`src/rtl/ntt_stage_sched_if.sv`:
```
// ntt_stage_sched_if: control/address bundle between host run-mode logic
// (master) and the NTT schedule generator (slave).
//   start/kd_mode/intt/clr : host -> scheduler request and abort
//   stall                  : host -> scheduler freeze (NTT_SCHED_STALL_EN only)
//   busy/done/stage        : scheduler status
//   rd_valid/rd_addr/tf_idx: per-cycle read issue, lane l in slot [l]
//   wr_valid/wr_addr       : write-back issue, rd side delayed BF_LAT cycles
// Each address slot is {lower, upper}, with upper in the low half.
interface ntt_stage_sched_if #(
  parameter int LOG_N  = 8,
  parameter int NUM_BF = 2
);
  logic start, kd_mode, intt, clr;
`ifdef NTT_SCHED_STALL_EN
  logic stall;
`endif
  logic busy, done, rd_valid, wr_valid;
  logic [LOG_N-1:0]                  stage;
  logic [NUM_BF-1:0][2*LOG_N-1:0]    rd_addr, wr_addr;
  logic [NUM_BF-1:0][LOG_N-1:0]      tf_idx;

`ifdef NTT_SCHED_STALL_EN
  modport master (output start, kd_mode, intt, clr, stall,
                  input  busy, done, stage, rd_valid, rd_addr, tf_idx, wr_valid, wr_addr);
  modport slave  (input  start, kd_mode, intt, clr, stall,
                  output busy, done, stage, rd_valid, rd_addr, tf_idx, wr_valid, wr_addr);
`else
  modport master (output start, kd_mode, intt, clr,
                  input  busy, done, stage, rd_valid, rd_addr, tf_idx, wr_valid, wr_addr);
  modport slave  (input  start, kd_mode, intt, clr,
                  output busy, done, stage, rd_valid, rd_addr, tf_idx, wr_valid, wr_addr);
`endif
endinterface

```
`src/rtl/ntt_stage_sched.sv`:
```
// ntt_stage_sched: NTT/INTT address and twiddle schedule generator.
// Issues NUM_BF butterflies per cycle, P = N/(2*NUM_BF) issue cycles per
// stage, then a BF_LAT-cycle drain so the next stage never reads a
// coefficient that is still in flight. Write-back addresses are the read
// addresses pushed through a BF_LAT-deep delay line.
// Ports: clk, rst (async, active high), bus (ntt_stage_sched_if.slave).
// Optional: define NTT_SCHED_STALL_EN to add bus.stall, which freezes the
// counters, FSM and delay line and masks rd_valid/wr_valid.

// Per-lane address/twiddle math for butterfly index b at log2(len).
module ntt_sched_lane #(
  parameter int LOG_N = 8,
  parameter int LLW   = 3
) (
  input  logic [LOG_N-1:0]   b,
  input  logic [LLW-1:0]     log_len,
  input  logic               intt,
  output logic [2*LOG_N-1:0] addr,
  output logic [LOG_N-1:0]   tf
);
  localparam logic [LOG_N-1:0] HALF = {1'b1, {(LOG_N-1){1'b0}}};
  localparam logic [LOG_N-1:0] ONES = '1;
  logic [LOG_N-1:0] len, grp, pos, upper, lower;

  always_comb begin
    len   = LOG_N'(1) << log_len;
    grp   = b >> log_len;
    pos   = b & (len - LOG_N'(1));
    upper = ((grp << log_len) << 1) + pos;
    lower = upper + len;
    // N/len - 1 is a mask of LOG_N-log_len ones; this also stays exact
    // for len=1 where N itself does not fit in LOG_N bits.
    tf    = intt ? (ONES >> log_len) - grp : (HALF >> log_len) + grp;
    addr  = {lower, upper};
  end
endmodule

module ntt_stage_sched #(
  parameter int LOG_N  = 8,
  parameter int NUM_BF = 2,
  parameter int BF_LAT = 8
) (
  input logic clk,
  input logic rst,
  ntt_stage_sched_if.slave bus
);
  localparam int N   = 1 << LOG_N;
  localparam int P   = N / (2 * NUM_BF);
  localparam int LBF = $clog2(NUM_BF);
  localparam int CW  = (P > 1) ? $clog2(P) : 1;
  localparam int DW  = (BF_LAT > 1) ? $clog2(BF_LAT) : 1;
  localparam int LLW = (LOG_N > 1) ? $clog2(LOG_N) : 1;
  localparam int AW  = 2 * LOG_N;

  typedef enum logic [1:0] {IDLE, ISSUE, DRAIN, DONE} state_e;

  state_e                               state_q, state_d;
  logic [CW-1:0]                        c_q, c_d;
  logic [DW-1:0]                        dcnt_q, dcnt_d;
  logic [LOG_N-1:0]                     stage_q, stage_d;
  logic                                 kd_q, kd_d, intt_q, intt_d;
  logic [BF_LAT-1:0]                    vld_pipe_q, vld_pipe_d;
  logic [BF_LAT-1:0][NUM_BF-1:0][AW-1:0] addr_pipe_q, addr_pipe_d;

  logic                                 stall, hold, rd_valid, busy, done;
  logic [LOG_N-1:0]                     last_stage;
  logic [LLW-1:0]                       log_len;
  logic [NUM_BF-1:0][AW-1:0]            lane_addr, rd_addr;
  logic [NUM_BF-1:0][LOG_N-1:0]         lane_tf, tf_idx;

`ifdef NTT_SCHED_STALL_EN
  assign stall = bus.stall;
`else
  assign stall = 1'b0;
`endif
  // clr must still take effect while stalled
  assign hold = stall & ~bus.clr;

  assign last_stage = kd_q ? LOG_N'(LOG_N-1) : LOG_N'(LOG_N-2);
  // NTT: len = N>>(s+1); INTT: len = 1<<(s + (kd ? 0 : 1))
  assign log_len = intt_q ? LLW'(stage_q + {{(LOG_N-1){1'b0}}, ~kd_q})
                          : LLW'(LOG_N'(LOG_N-1) - stage_q);

  for (genvar l = 0; l < NUM_BF; l++) begin : g_lane
    logic [LOG_N-1:0] b;
    assign b = (LOG_N'(c_q) << LBF) | LOG_N'(l);
    ntt_sched_lane #(.LOG_N(LOG_N), .LLW(LLW)) u_lane (
      .b      (b),
      .log_len(log_len),
      .intt   (intt_q),
      .addr   (lane_addr[l]),
      .tf     (lane_tf[l])
    );
  end

  // State register
  always_ff @(posedge clk or posedge rst) begin
    if (rst) begin
      state_q     <= IDLE;
      c_q         <= '0;
      dcnt_q      <= '0;
      stage_q     <= '0;
      kd_q        <= 1'b0;
      intt_q      <= 1'b0;
      vld_pipe_q  <= '0;
      addr_pipe_q <= '0;
    end else begin
      state_q     <= state_d;
      c_q         <= c_d;
      dcnt_q      <= dcnt_d;
      stage_q     <= stage_d;
      kd_q        <= kd_d;
      intt_q      <= intt_d;
      vld_pipe_q  <= vld_pipe_d;
      addr_pipe_q <= addr_pipe_d;
    end
  end

  // Next state
  always_comb begin
    state_d = state_q;
    c_d     = c_q;
    dcnt_d  = dcnt_q;
    stage_d = stage_q;
    kd_d    = kd_q;
    intt_d  = intt_q;
    if (!hold) begin
      unique case (state_q)
        IDLE: if (bus.start) begin
          state_d = ISSUE;
          c_d     = '0;
          stage_d = '0;
          kd_d    = bus.kd_mode;
          intt_d  = bus.intt;
        end
        ISSUE: if (c_q == CW'(P-1)) begin
          state_d = DRAIN;
          c_d     = '0;
          dcnt_d  = '0;
        end else begin
          c_d = c_q + CW'(1);
        end
        DRAIN: if (dcnt_q == DW'(BF_LAT-1)) begin
          if (stage_q == last_stage) begin
            state_d = DONE;
          end else begin
            state_d = ISSUE;
            stage_d = stage_q + LOG_N'(1);
            c_d     = '0;
          end
        end else begin
          dcnt_d = dcnt_q + DW'(1);
        end
        DONE: begin
          state_d = IDLE;
          stage_d = '0;
        end
        default: state_d = IDLE;
      endcase
    end
    if (bus.clr) begin
      state_d = IDLE;
      stage_d = '0;
      c_d     = '0;
      dcnt_d  = '0;
    end
  end

  // Outputs
  always_comb begin
    busy     = (state_q == ISSUE) || (state_q == DRAIN);
    done     = (state_q == DONE);
    rd_valid = (state_q == ISSUE) && !stall;
    rd_addr  = (state_q == ISSUE) ? lane_addr : '0;
    tf_idx   = (state_q == ISSUE) ? lane_tf   : '0;
  end

  // Write-back delay line; shifts in every state so nothing trails done
  always_comb begin
    vld_pipe_d  = vld_pipe_q;
    addr_pipe_d = addr_pipe_q;
    if (!hold) begin
      vld_pipe_d[0]  = rd_valid;
      addr_pipe_d[0] = rd_addr;
      for (int i = 1; i < BF_LAT; i++) begin
        vld_pipe_d[i]  = vld_pipe_q[i-1];
        addr_pipe_d[i] = addr_pipe_q[i-1];
      end
    end
    if (bus.clr) vld_pipe_d = '0;
  end

  assign bus.busy     = busy;
  assign bus.done     = done;
  assign bus.stage    = stage_q;
  assign bus.rd_valid = rd_valid;
  assign bus.rd_addr  = rd_addr;
  assign bus.tf_idx   = tf_idx;
  assign bus.wr_valid = vld_pipe_q[BF_LAT-1] & ~stall;
  assign bus.wr_addr  = addr_pipe_q[BF_LAT-1];
endmodule
```
`src/flat_wrapper.sv`:
```
// flat-port wrapper written by rule: the top's interface ports become plain ports
module ntt_stage_sched_flat 
#(
  parameter int LOG_N  = 8,
  parameter int NUM_BF = 2,
  parameter int BF_LAT = 8
)
  (clk, rst, bus_start, bus_kd_mode, bus_intt, bus_clr, bus_busy, bus_done, bus_stage, bus_rd_valid, bus_rd_addr, bus_tf_idx, bus_wr_valid, bus_wr_addr);
  ntt_stage_sched_if #(.LOG_N(LOG_N), .NUM_BF(NUM_BF)) bus_i ();
  input logic clk;
  input logic rst;
  input wire logic [$bits(bus_i.start)-1:0] bus_start;
  input wire logic [$bits(bus_i.kd_mode)-1:0] bus_kd_mode;
  input wire logic [$bits(bus_i.intt)-1:0] bus_intt;
  input wire logic [$bits(bus_i.clr)-1:0] bus_clr;
  output wire logic [$bits(bus_i.busy)-1:0] bus_busy;
  output wire logic [$bits(bus_i.done)-1:0] bus_done;
  output wire logic [$bits(bus_i.stage)-1:0] bus_stage;
  output wire logic [$bits(bus_i.rd_valid)-1:0] bus_rd_valid;
  output wire logic [$bits(bus_i.rd_addr)-1:0] bus_rd_addr;
  output wire logic [$bits(bus_i.tf_idx)-1:0] bus_tf_idx;
  output wire logic [$bits(bus_i.wr_valid)-1:0] bus_wr_valid;
  output wire logic [$bits(bus_i.wr_addr)-1:0] bus_wr_addr;
  assign bus_i.start = bus_start;
  assign bus_i.kd_mode = bus_kd_mode;
  assign bus_i.intt = bus_intt;
  assign bus_i.clr = bus_clr;
  assign bus_busy = bus_i.busy;
  assign bus_done = bus_i.done;
  assign bus_stage = bus_i.stage;
  assign bus_rd_valid = bus_i.rd_valid;
  assign bus_rd_addr = bus_i.rd_addr;
  assign bus_tf_idx = bus_i.tf_idx;
  assign bus_wr_valid = bus_i.wr_valid;
  assign bus_wr_addr = bus_i.wr_addr;
  ntt_stage_sched #(.LOG_N(LOG_N), .NUM_BF(NUM_BF), .BF_LAT(BF_LAT)) u_core (.clk(clk), .rst(rst), .bus(bus_i));
endmodule
```
`config.mk`:
```
export PLATFORM = ihp-sg13g2
export DESIGN_NAME = ntt_stage_sched_flat
export DESIGN_NICKNAME = d
export VERILOG_FILES = /design/src/rtl/ntt_stage_sched_if.sv /design/src/rtl/ntt_stage_sched.sv /design/src/flat_wrapper.sv
export SDC_FILE = /design/constraint.sdc
export NUM_CORES = 1
export LEC_CHECK = 0
export BUFFER_PORTS_ARGS = -buffer_cell sg13g2_buf_1
export CORE_MARGIN = 22
export CORE_UTILIZATION = 35
export DETAILED_ROUTE_END_ITERATION = 8
export GPL_TIMING_DRIVEN = 0
export PLACE_DENSITY = 0.59
export SETUP_SLACK_MARGIN = 0.5
export SLEW_MARGIN = 10
export SYNTH_ARGS = -nofsm -noshare
export SYNTH_HDL_FRONTEND = slang
export SYNTH_SLANG_ARGS = --single-unit
```
`constraint.sdc`:
```
create_clock -name clk -period 4.4 [get_ports clk]
set_input_delay 0.66 -clock clk [delete_from_list [all_inputs] [get_ports clk]]
set_output_delay 0.66 -clock clk [all_outputs]
set_load 0.02 [all_outputs]
```
After elaboration in Yosys (flattened, before gate mapping)
Index checks and enable logic that the tools add are counted.
- add/sub/neg operators: 14
- multipliers: 0
- div/mod/pow operators: 0
- $lt $le $gt $ge: 0
- equality and inequality tests: 11
- shift-type cells: 7
- muxes and demuxes: 28
- bitwise logic cells: 3
- reductions and logical operators: 10
- operator list (kind ; number):
    $mux W8 ; 7
    $add A8 B8 Y8 ; 6
    $mux W32 ; 1
    $mux W6 ; 5
    $pmux W8 S3 ; 1
    $pmux W6 S3 ; 1
    $and A7 B8 Y8 ; 2
    $mux W16 ; 1
    $shl A8 B3 Y7 ; 2
    $shr A7 B3 Y8 ; 2
    $shr A8 B3 Y8 const A ; 2
    $sub A8 B8 Y8 ; 2
    $mux W3 ; 4
    $mux W2 ; 5
    $ne A3 B3 Y1 const B ; 3
    $add A8 B1 Y8 const B ; 1
    $eq A8 B3 Y1 ; 1
    $pmux W2 S4 ; 1
    $reduce_and A4 Y1 ; 2
    $reduce_bool A4 Y1 ; 2
    $shl A1 B3 Y8 const A ; 1
    $sub A8 B1 Y8 const B ; 1
    $add A6 B1 Y6 const B ; 1
    $eq A6 B6 Y1 const B ; 1
    15 further kinds ; 18
- register bits after elaboration: 285
- bits in latches: 0
- RAM bits: 0
- memory bits (read-only): 0
- bits of input ports: 6
- output and inout port bits: 92
- logic and storage cells: 96
- memories kept: 0

Logic depth before layout (Yosys ltp)
Gate-level depths: netlist of run 1.
- word-level depth: 9
- mapped depth: 11

Hierarchy
A second synthesis of run 1 with hierarchy kept.
- cell total of the unflattened synthesis: 716
- area, all modules: 18615.2 µm²
- modules (own cells, without submodules) (module ; times used ; cells an instance ; area an instance (µm²) ; sequential area each (µm²)):
    ntt_stage_sched ; 1 ; 504 ; 15934.0 ; 13961.8
    ntt_sched_lane ; 2 ; 106 ; 1340.6 ; 0.0

Least setup slack after synthesis of run 1
OpenSTA, ideal clock, no wires.
- kind: reg-to-output
- start point: register u_core.kd_q
- end point: output port bus_tf_idx[13]
- arrival time: 1.600 ns
- data required time: 3.740 ns
- setup slack: 2.140 ns
- stages on the path, launching flop included: 10
- path buffers: 4
- cell sequence: dfrbpq_1 > and2_1 > buf_4 > xnor2_1 > buf_2 > buf_2 > a221oi_1 > a21oi_1 > nor4_1 > buf_1
- cells in the longest elaborated chain, start to end: 7
- elaborated cells between the ends (all ways): 10
- ends and longest elaborated chain (element ; line ; text):
    start, declared ; ntt_stage_sched.sv:61 ; logic kd_q, kd_d, intt_q, intt_d;
    start signal, assigned ; ntt_stage_sched.sv:112 ; kd_q <= kd_d;
    $not A1 Y1 (*) ; ntt_stage_sched.sv:81 ; assign log_len = intt_q ? LLW'(stage_q + {{(LOG_N-1){1'b0}}, ~kd_q})
    $add A3 B1 Y3 (*) ; ntt_stage_sched.sv:81 ;
    $mux W3 (*) ; ntt_stage_sched.sv:81 ;
    $shr A8 B3 Y8 / $shr A7 B3 Y8 (equally long branches) ; ntt_stage_sched.sv:33, ntt_stage_sched.sv:27 ;
    $add A8 B8 Y8 / $sub A8 B8 Y8 (equally long branches) ; ntt_stage_sched.sv:33 ; tf = intt ? (ONES >> log_len) - grp : (HALF >> log_len) + grp;
    $mux W8 (*) ; ntt_stage_sched.sv:33 ;
    $mux W16 (*) ; ntt_stage_sched.sv:175 ; tf_idx = (state_q == ISSUE) ? lane_tf : '0;
    end, declared ; flat_wrapper.sv:21 ; output wire logic [$bits(bus_i.tf_idx)-1:0] bus_tf_idx;
Every way passes the cells marked *; elsewhere a longest branch is shown, timed or not.

Worst setup path in the final report of run 1
- start point: register u_core.intt_q
- end point: output port bus_tf_idx[13]
- cells in the longest elaborated chain, start to end: 5
- elaborated cells between the ends (all ways): 8
- ends and longest elaborated chain (element ; line ; text):
    start, declared ; ntt_stage_sched.sv:61 ;
    start signal, assigned ; ntt_stage_sched.sv:113 ; intt_q <= intt_d;
    $mux W3 ; ntt_stage_sched.sv:81 ;
    $shr A8 B3 Y8 / $shr A7 B3 Y8 (equally long branches) ; ntt_stage_sched.sv:33, ntt_stage_sched.sv:27 ;
    $add A8 B8 Y8 / $sub A8 B8 Y8 (equally long branches) ; ntt_stage_sched.sv:33 ;
    $mux W8 (*) ; ntt_stage_sched.sv:33 ;
    $mux W16 (*) ; ntt_stage_sched.sv:175 ;
Marked as above.

==> flow_summary_export.csv, run 1 <==
group,metric,value,unit
place,gp_congestion,0.5551,
clock_tree,numCtsBuffers,49,
routing,route.metal3.wl,8373,um
setup_path,critical_path.endpoint,"bus_tf_idx[13]",
synthesis,syn_inst,550,
routing,drt_iter0_drc,381,
power_and_ir_drop,power.internal,4116,uW
timing,drv_fanout,1,
cells_and_area,diodes,0,
setup_path,worst-path-buf-inv,9,
timing,fin_tns_setup,0,ps
routing,drcViolationCount,0,
clock_tree,htree_num_levels,5,
timing,final_max_slew_viol_count,0,
power_and_ir_drop,leakagePower,1.327,uW
setup_path,crit_required,3740,ps
power_and_ir_drop,swShare,21.28,%
setup_path,cp-start-kind,"flop",
clock_tree,cts.clk_slew.worst_paths,30,ps
setup_path,rr_endpoint,"u_core.addr_pipe_q[14]$_DFF_PP0_",
setup_path,critPathMaxStageDelay,310,ps
floorplanning,initial_utilization,35.43,%
routing,firstDrtPassIters,5,
timing,fmax,303.5,MHz
setup_path,r2r_cells,12,
setup_path,r2r_setup_slack,2270,ps
synthesis,ys_ff_latch,181,
floorplanning,die_area,53410,um2
synthesis,seq_area_frac_synth,72.36,%
clock_tree,postCtsHoldBufs,0,
clock_tree,post_cts.repair.setup_buffers,0,
clock_tree,clk_latency,380,ps
routing,vias_per_cell,5.878,
floorplanning,nWellTaps,0,
setup_path,critPathArrivalTime,2630,ps
job,maxCapViolCount,0,
floorplanning,coreArea,34580,um2
timing,post-route-period-util,74.88,%
cells_and_area,utilization,43.19,%
outcome,status,"finished, violations left",
cells_and_area,drive_gt1_share,7.723,%
setup_path,critPathSlowestCell,"nor4_1",
clock_tree,cts_tree,"done",
setup_path,crit_start,"u_core.intt_q$_DFFE_PP0P_",
setup_path,crit_type,"flop to output pin",
clock_tree,clock-sinks,181,
synthesis,yosysWarnings,1,
routing,ant_nets,0,
routing,dr_wl_metal4,1015,um
power_and_ir_drop,ir_drop,0.002883,V
power_and_ir_drop,power_frac_seq,53.1,%
synthesis,ys_types,32,
power_and_ir_drop,pwr-share-comb,16.5,%
floorplanning,num_rows,49,
outcome,violations,"max-fanout violations",
cells_and_area,layout_common_cells,"buf_1 (229), dfrbpq_1 (181), nand2_1 (38)",
cells_and_area,final_common_cell,"buf_1",
routing,via_count,4491,
grt,antenna_found_initial,0,
place,io_buffers,95,
hold_path,hold_path_class,"flop to flop",
place,dpl.hpwl,15540,um
setup_path,timing.critical_path.mode_cell,"buf_1",
timing,tightest_slew,381.3,ps
timing,slew_headroom,84.79,%
grt,grt.total_usage,5.333,%
timing,fin_skew,23.25,ps
power_and_ir_drop,power.density,350.1,nW/um2
timing,hold_viol,0,
floorplanning,die_y,231.1,um
timing,period_minus_slack,3295,ps
clock_tree,cts_resized,0,
timing,finalSetupViolations,0,
setup_path,path_cells,"buf_8, buf_1, and2_1, buf_4, xnor2_1, buf_2, buf_1, buf_2, buf_1, a221oi_1, a21oi_1, nor4_1, buf_1, buf_1",
clock_tree,cts-root-buf,"buf_8",
grt,grt_pass1_wl,32850,um
synthesis,synth_area,12250,um2
cells_and_area,area_delta_synth_final,21.90,%
grt,grt_pass1_vias,4492,
setup_path,critical_path_depth,14,
floorplanning,io_pins,98,
setup_path,path_max_fanout,8,
routing,wl_metal2,11420,um
grt,grt-ovfl-total,0,
routing,route.detailed.wl_per_inst,27.24,um
routing,wirelength,20810,um
grt,grt_max_degree,17,
synthesis,syn_area_per_cell,22.28,um2
setup_path,r2r-start,"u_core.intt_q$_DFFE_PP0P_",
setup_path,critPathTopFamily,"buffers and inverters",
power_and_ir_drop,clkPwrFrac,30.4,%
setup_path,crit_path_end_kind,"output pin",
cells_and_area,final_nets,761,
floorplanning,die_x,231.1,um
clock_tree,max-clock-path-buffers,3,
power_and_ir_drop,total_power,5230,uW
timing,grt_setup_unrepaired,"no",
power_and_ir_drop,p_sw,1113,uW
[cells by family after synthesis]
| logic type | share of synthesized area (%) |
|---|---|
| flops | 72.36 |
| buf+inv | 6.071 |
| other cells | 0.05923 |
| compound gates | 8.170 |
| xor+xnor | 0.9476 |
| simple gates | 10.44 |
| mux | 1.954 |
[cell usage after synthesis]
cell type  number  area share (%)
dfrbpq_1      181              72
buf_1          76             4.5
nand2_1        38             2.3
o21ai_1        37             2.7
a21oi_1        34             2.5
nor2_1         25             1.5
inv_1          19            0.84
nand3_1        16             1.2
nor2b_1        15             1.1
nor3_1         13            0.96
a21o_1          9            0.93
a221oi_1        9             1.1
a22oi_1         9            0.80
and2_1          9            0.67
mux2_1          9             1.3
nand2b_1        9            0.67
or2_1           7            0.52
nor4_1          6            0.53
buf_2           4            0.30
xnor2_1         4            0.47
xor2_1          4            0.47
and3_1          3            0.31
and4_1          2            0.24
buf_4           2            0.24
mux4_1          2            0.62
nand4_1         2            0.18
a21oi_2         1            0.12
buf_8           1            0.19
nand2b_2        1            0.12
nand3b_1        1            0.10
or4_1           1            0.12
tielo           1           0.059
[cell type report]
cell class | count | area [um2]
inverter | 19 | 105.2
clock inverter | 11 | 59.88
timing repair buffer | 153 | 1110
clock buffer | 49 | 1504
multi-input combinational | 266 | 2636
fill | 1998 | 19650
tie | 2 | 14.52
sequential | 181 | 8867
buffer | 83 | 640.5
[routing by layer]
layer,vias up,track usage (%),share of wire (%)
Metal2,1942,14.62,55
Metal4,0,0.1060,4.9
Metal1,2368,-,-
Metal5,-,0,0
Metal3,181,7.443,40
[worst register-to-register path, stage by stage (launching register included)]
cell and delay (ps):
dfrbpq_1 190, buf_8 70, buf_1 140, and2_1 130, buf_4 110, xnor2_1 230, buf_2 160, buf_1 210
buf_2 150, buf_1 170, o21ai_1 80, o21ai_1 120, nand3_1 190
[worst min path at each step]
stage,start,slack [ps],cells past startpoint,to
after CTS,u_core.addr_pipe_q[187]$_DFF_PP0_,180,0,u_core.addr_pipe_q[203]$_DFF_PP0_
after global placement,u_core.addr_pipe_q[117]$_DFF_PP0_,180,0,u_core.addr_pipe_q[149]$_DFF_PP0_
after global routing,u_core.addr_pipe_q[80]$_DFF_PP0_,100,0,u_core.addr_pipe_q[112]$_DFF_PP0_
final,u_core.addr_pipe_q[80]$_DFF_PP0_,170,0,u_core.addr_pipe_q[112]$_DFF_PP0_
after floorplan,u_core.addr_pipe_q[72]$_DFF_PP0_,180,0,u_core.addr_pipe_q[104]$_DFF_PP0_
after detailed placement,u_core.addr_pipe_q[145]$_DFF_PP0_,180,0,u_core.addr_pipe_q[177]$_DFF_PP0_
[state kept, by name (all words and copies together) (netlist names)]
name,cells
u_core.c_q,6
u_core.bus.stage,8
u_core.dcnt_q,3
u_core.intt_q,1
u_core.vld_pipe_q,8
u_core.state_q,2
u_core.addr_pipe_q,133
u_core.bus.wr_addr,19
u_core.kd_q,1
[stage by stage]
step                      cells  setup slack (ps)  hold slack [ps]  area, um2
after floorplan             551              1969            183.6      12260
after global placement      646              1409            183.7      12950
after detailed placement    704              1555            184.2      13370
after CTS                   764              1128            178.9      14940
after global routing        764             968.2            97.70      14940
final                       764              1105            171.6      14940
[power by group through the flow]
stage,sequential [uW],combinational (uW),clock (uW)
2_1_floorplan,2820,544,0
3_3_place_gp,2800,799,0
3_5_place_dp,2800,860,0
4_1_cts,2780,864,1630
5_1_grt,2800,948,1710
6_report,2780,861,1590
(Power assumes the default switching activity.)
==> inputs of run 2 (changes only) <==
Settings changed: PLACE_DENSITY 0.59 to 0.61.
Clock period 4.4 ns to 2.7 ns, I/O delays scaled along.
==> run 2 against run 1 <==
The flow still finishes with violations (max-fanout violations). Wire length up 6.2%. Sequential share of layout area shrank 4.8 points. Via count up 4.7%. Worst setup slack got worse by 910 ps. Final cell count rose by 7.9%. Non-clock buffer count rose by 60. Global-route usage rose by 0.19 points. Clock power is 62% higher. Cell area increased by 8.8%. First-iteration DRC count shrank 26%. Largest cell class unchanged. Largest power group unchanged.
==> flow_summary_export.csv, run 2 (synthesis results as in run 1) <==
group,metric,value,unit
routing,via_count,4703,
setup_path,crit_path_end_kind,"output pin",
routing,wirelength,22090,um
floorplanning,io_pins,98,
cells_and_area,drive_gt1_share,21.24,%
timing,hold_viol,0,
outcome,status,"finished, violations left",
timing,drv_fanout,1,
cells_and_area,regMostFlops,"u_core.addr_pipe_q",
timing,fin_skew,10.16,ps
setup_path,critPathArrivalTime,2100,ps
grt,antenna_found_initial,0,
cells_and_area,final_nets,821,
setup_path,path_max_fanout,8,
routing,ant_nets,0,
power_and_ir_drop,power.density,561.2,nW/um2
cells_and_area,final_common_cell,"buf_1",
floorplanning,die_area,53410,um2
timing,slew_headroom,85.62,%
floorplanning,nWellTaps,0,
job,maxCapViolCount,0,
cells_and_area,area_delta_synth_final,32.60,%
timing,post-route-period-util,92.75,%
grt,grt_max_degree,17,
place,placedInstanceArea,13370,um2
clock_tree,htree_num_levels,5,
grt,grt_pass1_wl,33970,um
place,dp_cells,704,
setup_path,crit_required,2300,ps
routing,vias_per_cell,5.708,
timing,period_minus_slack,2504,ps
routing,wl_metal2,12180,um
routing,drt_iter0_drc,283,
floorplanning,num_rows,49,
cells_and_area,largest_reg_flops,133,
clock_tree,clk_latency,370,ps
routing,route.metal3.wl,8813,um
outcome,violations,"max-fanout violations",
floorplanning,coreArea,34580,um2
clock_tree,cts_tree,"done",
clock_tree,cts-root-buf,"buf_8",
hold_path,hold_path_class,"flop to flop",
power_and_ir_drop,ir_drop,0.003808,V
cells_and_area,layout_common_cells,"buf_1 (204), dfrbpq_1 (178), buf_8 (64)",
power_and_ir_drop,total_power,9119,uW
setup_path,cp-start-kind,"flop",
grt,grt-ovfl-total,0,
cells_and_area,fillers,1928,
place,dpl.hpwl,14970,um
timing,finalSetupViolations,0,
clock_tree,postCtsHoldBufs,0,
grt,grt.total_usage,5.519,%
timing,fmax,399.3,MHz
setup_path,crit_type,"flop to output pin",
grt,grt_pass1_vias,4674,
cells_and_area,final_area,16250,um2
clock_tree,numCtsBuffers,49,
floorplanning,die_y,231.1,um
clock_tree,max-clock-path-buffers,3,
timing,final_max_slew_viol_count,0,
clock_tree,clock-sinks,181,
routing,firstDrtPassIters,4,
place,io_buffers,95,
timing,whs,182.1,ps
routing,route.detailed.wl_per_inst,26.81,um
floorplanning,initial_utilization,35.43,%
floorplanning,die_x,231.1,um
power_and_ir_drop,leakagePower,1.275,uW
clock_tree,cts.clk_slew.worst_paths,30,ps
routing,drcViolationCount,0,
timing,tightest_slew,360.6,ps
cells_and_area,utilization,46.99,%
routing,dr_wl_metal4,1087,um
place,gp_congestion,0.5437,
cells_and_area,instances_no_fill,824,
timing,grt_setup_unrepaired,"yes",
cells_and_area,diodes,0,
## run 2: cell count changes in the layout (fill, tap and decap cells not counted), sizes merged
cell	previous run	this run
buf	285	345
## run 2: path summary, 6_finish.rpt
path / slack [ps] / end / cells past startpoint / from
setup / recovery: 200 / bus_rd_addr[4] / 14 / u_core.bus.stage[0]$_DFFE_PP0P_
hold / removal: 180 / u_core.addr_pipe_q[126]$_DFF_PP0_ / 0 / u_core.addr_pipe_q[94]$_DFF_PP0_
setup reg to reg: 220 / u_core.addr_pipe_q[7]$_DFF_PP0_ / 26 / u_core.intt_q$_DFFE_PP0P_
hold reg to reg: 180 / u_core.addr_pipe_q[126]$_DFF_PP0_ / 0 / u_core.addr_pipe_q[94]$_DFF_PP0_
max in group asynchronous: 1480 / u_core.addr_pipe_q[13]$_DFF_PP0_ / 6 / rst
min in group asynchronous: 690 / u_core.intt_q$_DFFE_PP0P_ / 4 / rst
## run 2: critical path, stage by stage, from the launching register on
cell      delay [ps]
dfrbpq_1         170
buf_4             80
buf_8             80
and3_1           100
buf_8             80
a221oi_1         260
buf_1            150
buf_1             90
and2_1           110
mux2_1           110
o21ai_1           70
o21ai_1          110
and2_2           160
buf_2             90
buf_8             70
## run 2: power breakdown
part / internal [uW] / switching (uW) / total, uW
sequential: 4440 / 82.3 / 4530
combinational: 931 / 1080 / 2010
clock: 1770 / 815 / 2580
## run 2: per-layer routing
layer   vias to the layer above  GRT usage (%)  part of all wire (%)
Metal5                        -              0                 0.036
Metal4                        2        0.05705                   4.9
Metal3                      160          7.998                    40
Metal2                     2045          14.80                    55
Metal1                     2496              -                     -
## run 2: per-stage QoR
stage	TNS, ps	worst slack [ps]
finish	0	195.9
global route	0	93.70
CTS	0	251.7
detailed placement	0	129.5
global placement	-7729	-93.26
floorplan	0	524.2
## run 2: repair_timing
action                                  in CTS  in global routing
resized for setup                          121                 38
pin swaps                                   26                 19
endpoints found under the setup margin      46                 47
setup buffers                               51                  9
## run 2: area by class of cell
type                    count  area (um2)  share of cell area [%]
plain buffers              83       762.0                   4.690
clock buffers              49        1504                   9.256
clock inverters            11       59.88                  0.3685
multi-input cells         266        2774                   17.07
repair buffers            213        2156                   13.26
inverters                  19       107.1                  0.6588
tie cells                   2       14.52                 0.08933
flip-flops and latches    181        8872                   54.60
==> inputs of run 3 (changes only) <==
==> constraint.sdc (replaced) <==
create_clock -name clk -period 2.7 [get_ports clk]
set_input_delay 0.405 -clock clk [delete_from_list [all_inputs] [get_ports clk]]
set_output_delay 0.405 -clock clk [all_outputs]
set_load 0.1 [all_outputs]
==> run 3 against run 2 <==
Via count is 5.1% higher. Count of clock-buffer cells in the layout unchanged. Cell area rose by 10%. Core utilization rose by 4.9 points. Largest power group unchanged. The run ends with max-fanout violations, negative setup slack unresolved. Highest routed layer unchanged. Fmax fell by 8.9%. Register-to-register slack worse by 270 ps. Clock power hardly changed. Critical endpoint is now u_core.addr_pipe_q[14]$_DFF_PP0_.
==> flow_summary_export.csv, run 3 (synthesis results as in run 1) <==
group,metric,value,unit
setup_path,critPathArrivalTime,2990,ps
power_and_ir_drop,swShare,27.87,%
power_and_ir_drop,leakagePower,1.241,uW
cells_and_area,diodes,0,
routing,via_count,4943,
timing,hold_viol,0,
clock_tree,htree_num_levels,5,
outcome,status,"finished, violations left",
setup_path,path_max_fanout,6,
floorplanning,num_rows,49,
routing,firstDrtPassIters,5,
setup_path,cp-start-kind,"flop",
grt,grt_pass1_vias,4861,
floorplanning,nWellTaps,0,
power_and_ir_drop,power_frac_seq,42.2,%
floorplanning,initial_utilization,35.43,%
clock_tree,cts_tree,"done",
clock_tree,cts-root-buf,"buf_8",
routing,dr_wl_metal4,1549,um
routing,wl_metal2,13010,um
setup_path,crit_required,2950,ps
setup_path,timing.critical_path.mode_cell,"buf_1",
timing,drv_fanout,1,
routing,ant_nets,0,
power_and_ir_drop,pwr-share-comb,33.8,%
timing,fin_ws,-47.28,ps
cells_and_area,fillers,1748,
clock_tree,clock-sinks,181,
floorplanning,coreArea,34580,um2
place,gp_congestion,0.5548,
outcome,violations,"max-fanout violations, negative setup slack",
power_and_ir_drop,power.internal,7749,uW
routing,drcViolationCount,0,
clock_tree,cts.clk_slew.worst_paths,30,ps
cells_and_area,utilization,51.86,%
cells_and_area,drive_gt1_share,26.04,%
cells_and_area,layout_common_cells,"buf_1 (191), dfrbpq_1 (177), buf_8 (83)",
timing,grt_setup_unrepaired,"yes",
power_and_ir_drop,power.density,599.0,nW/um2
routing,wirelength,23650,um
clock_tree,numCtsBuffers,49,
timing,fmax,364.0,MHz
timing,post-route-period-util,101.8,%
place,dp_cells,704,
cells_and_area,final_nets,842,
setup_path,crit_type,"flop to flop",
place,io_buffers,95,
cells_and_area,area_delta_synth_final,46.36,%
timing,slew_headroom,82.38,%
grt,antenna_found_initial,0,
routing,drt_iter0_drc,328,
job,maxCapViolCount,0,
cells_and_area,final_common_cell,"buf_1",
place,dpl.hpwl,15430,um
cells_and_area,largest_reg_flops,133,
clock_tree,clk_latency,370,ps
timing,whs,185.6,ps
floorplanning,die_x,231.1,um
setup_path,critPathSlowestCell,"dfrbpq_2",
power_and_ir_drop,clkPwrFrac,24.0,%
timing,fin_skew,7.887,ps
clock_tree,max-clock-path-buffers,3,
routing,route.detailed.wl_per_inst,27.99,um
timing,tightest_slew,441.8,ps
setup_path,crit_path_end_kind,"flop",
cells_and_area,regMostFlops,"u_core.addr_pipe_q",
floorplanning,die_y,231.1,um
grt,grt_pass1_wl,35230,um
routing,vias_per_cell,5.850,
grt,grt-ovfl-total,0,
power_and_ir_drop,p_sw,2994,uW
power_and_ir_drop,ir_drop,0.01412,V
grt,grt_max_degree,17,
floorplanning,io_pins,98,
hold_path,hold_path_class,"flop to flop",
grt,grt.total_usage,5.680,%
timing,period_minus_slack,2747,ps
floorplanning,die_area,53410,um2
timing,finalSetupViolations,1,
cells_and_area,instances_no_fill,845,
timing,final_max_slew_viol_count,0,
setup_path,critPathMaxStageDelay,190,ps
routing,route.metal3.wl,9062,um
-- run 3: layer usage --
metal / vias to the layer above / share of wire (%) / track usage (%)
Metal2: 2154 / 55 / 15.23
Metal5: - / 0.13 / 0
Metal4: 7 / 6.5 / 0.2364
Metal3: 250 / 38 / 8.100
Metal1: 2532 / - / -
-- run 3: power by group through the flow --
stage / combinational [uW] / sequential (uW) / clock (uW)
2_1_floorplan: 1660 / 4780 / 0
3_3_place_gp: 2270 / 4570 / 0
3_5_place_dp: 2370 / 4570 / 0
4_1_cts: 3120 / 4530 / 2630
5_1_grt: 3780 / 4570 / 2740
6_report: 3630 / 4540 / 2580
-- run 3: critical path: cells and delay by family (launching register included) --
kind	cells	cell delay [ps]
AO/OA/AOI/OAI	2	260
AND/OR/NAND/NOR	2	170
flip-flops	1	190
XOR/XNOR	1	80
multiplexers	1	190
buffers and inverters	23	1700
-- run 3: area by class of cell --
type	instances	area, um2	share of cell area (%)
buffer	83	1152	6.424
clock buffer	49	1504	8.386
clock inverter	11	59.88	0.3338
inverter	19	108.9	0.6070
multi-input combinational	266	2805	15.64
sequential	181	8874	49.48
tie	2	14.52	0.08093
timing repair buffer	234	3417	19.05
-- run 3: path summary, 6_finish.rpt --
kind                                                  start                                to  slack (ps)  cells after the start
setup reg to reg                  u_core.intt_q$_DFFE_PP0P_  u_core.addr_pipe_q[14]$_DFF_PP0_         -50                     29
hold / removal             u_core.addr_pipe_q[61]$_DFF_PP0_  u_core.addr_pipe_q[93]$_DFF_PP0_         190                      0
min in group asynchronous                               rst         u_core.c_q[4]$_DFFE_PP0P_         540                      4
hold reg to reg            u_core.addr_pipe_q[61]$_DFF_PP0_  u_core.addr_pipe_q[93]$_DFF_PP0_         190                      0
max in group asynchronous                               rst  u_core.addr_pipe_q[84]$_DFF_PP0_        1390                      7
setup / recovery                  u_core.intt_q$_DFFE_PP0P_  u_core.addr_pipe_q[14]$_DFF_PP0_         -50                     29
-- run 3: repair_timing --
item / 4_1_cts / 5_1_grt
endpoints found under the setup margin: 47 / 49
setup buffers: 50 / 31
resized for setup: 200 / 82
pin swaps: 29 / 23
hold buffers: 0 / 0
-- run 3: through the flow --
stage | worst slack, ps | instance area [um2] | power, uW | setup TNS, ps
2_1_floorplan | -43.30 | 12550 | 6449 | -100.0
3_3_place_gp | -30.21 | 13240 | 6833 | -1506
3_5_place_dp | -100.8 | 13660 | 6938 | -506.5
4_1_cts | 167.1 | 16940 | 10280 | 0
5_1_grt | -172.8 | 17940 | 11100 | -1392
6_report | -47.28 | 17940 | 10740 | -47.28
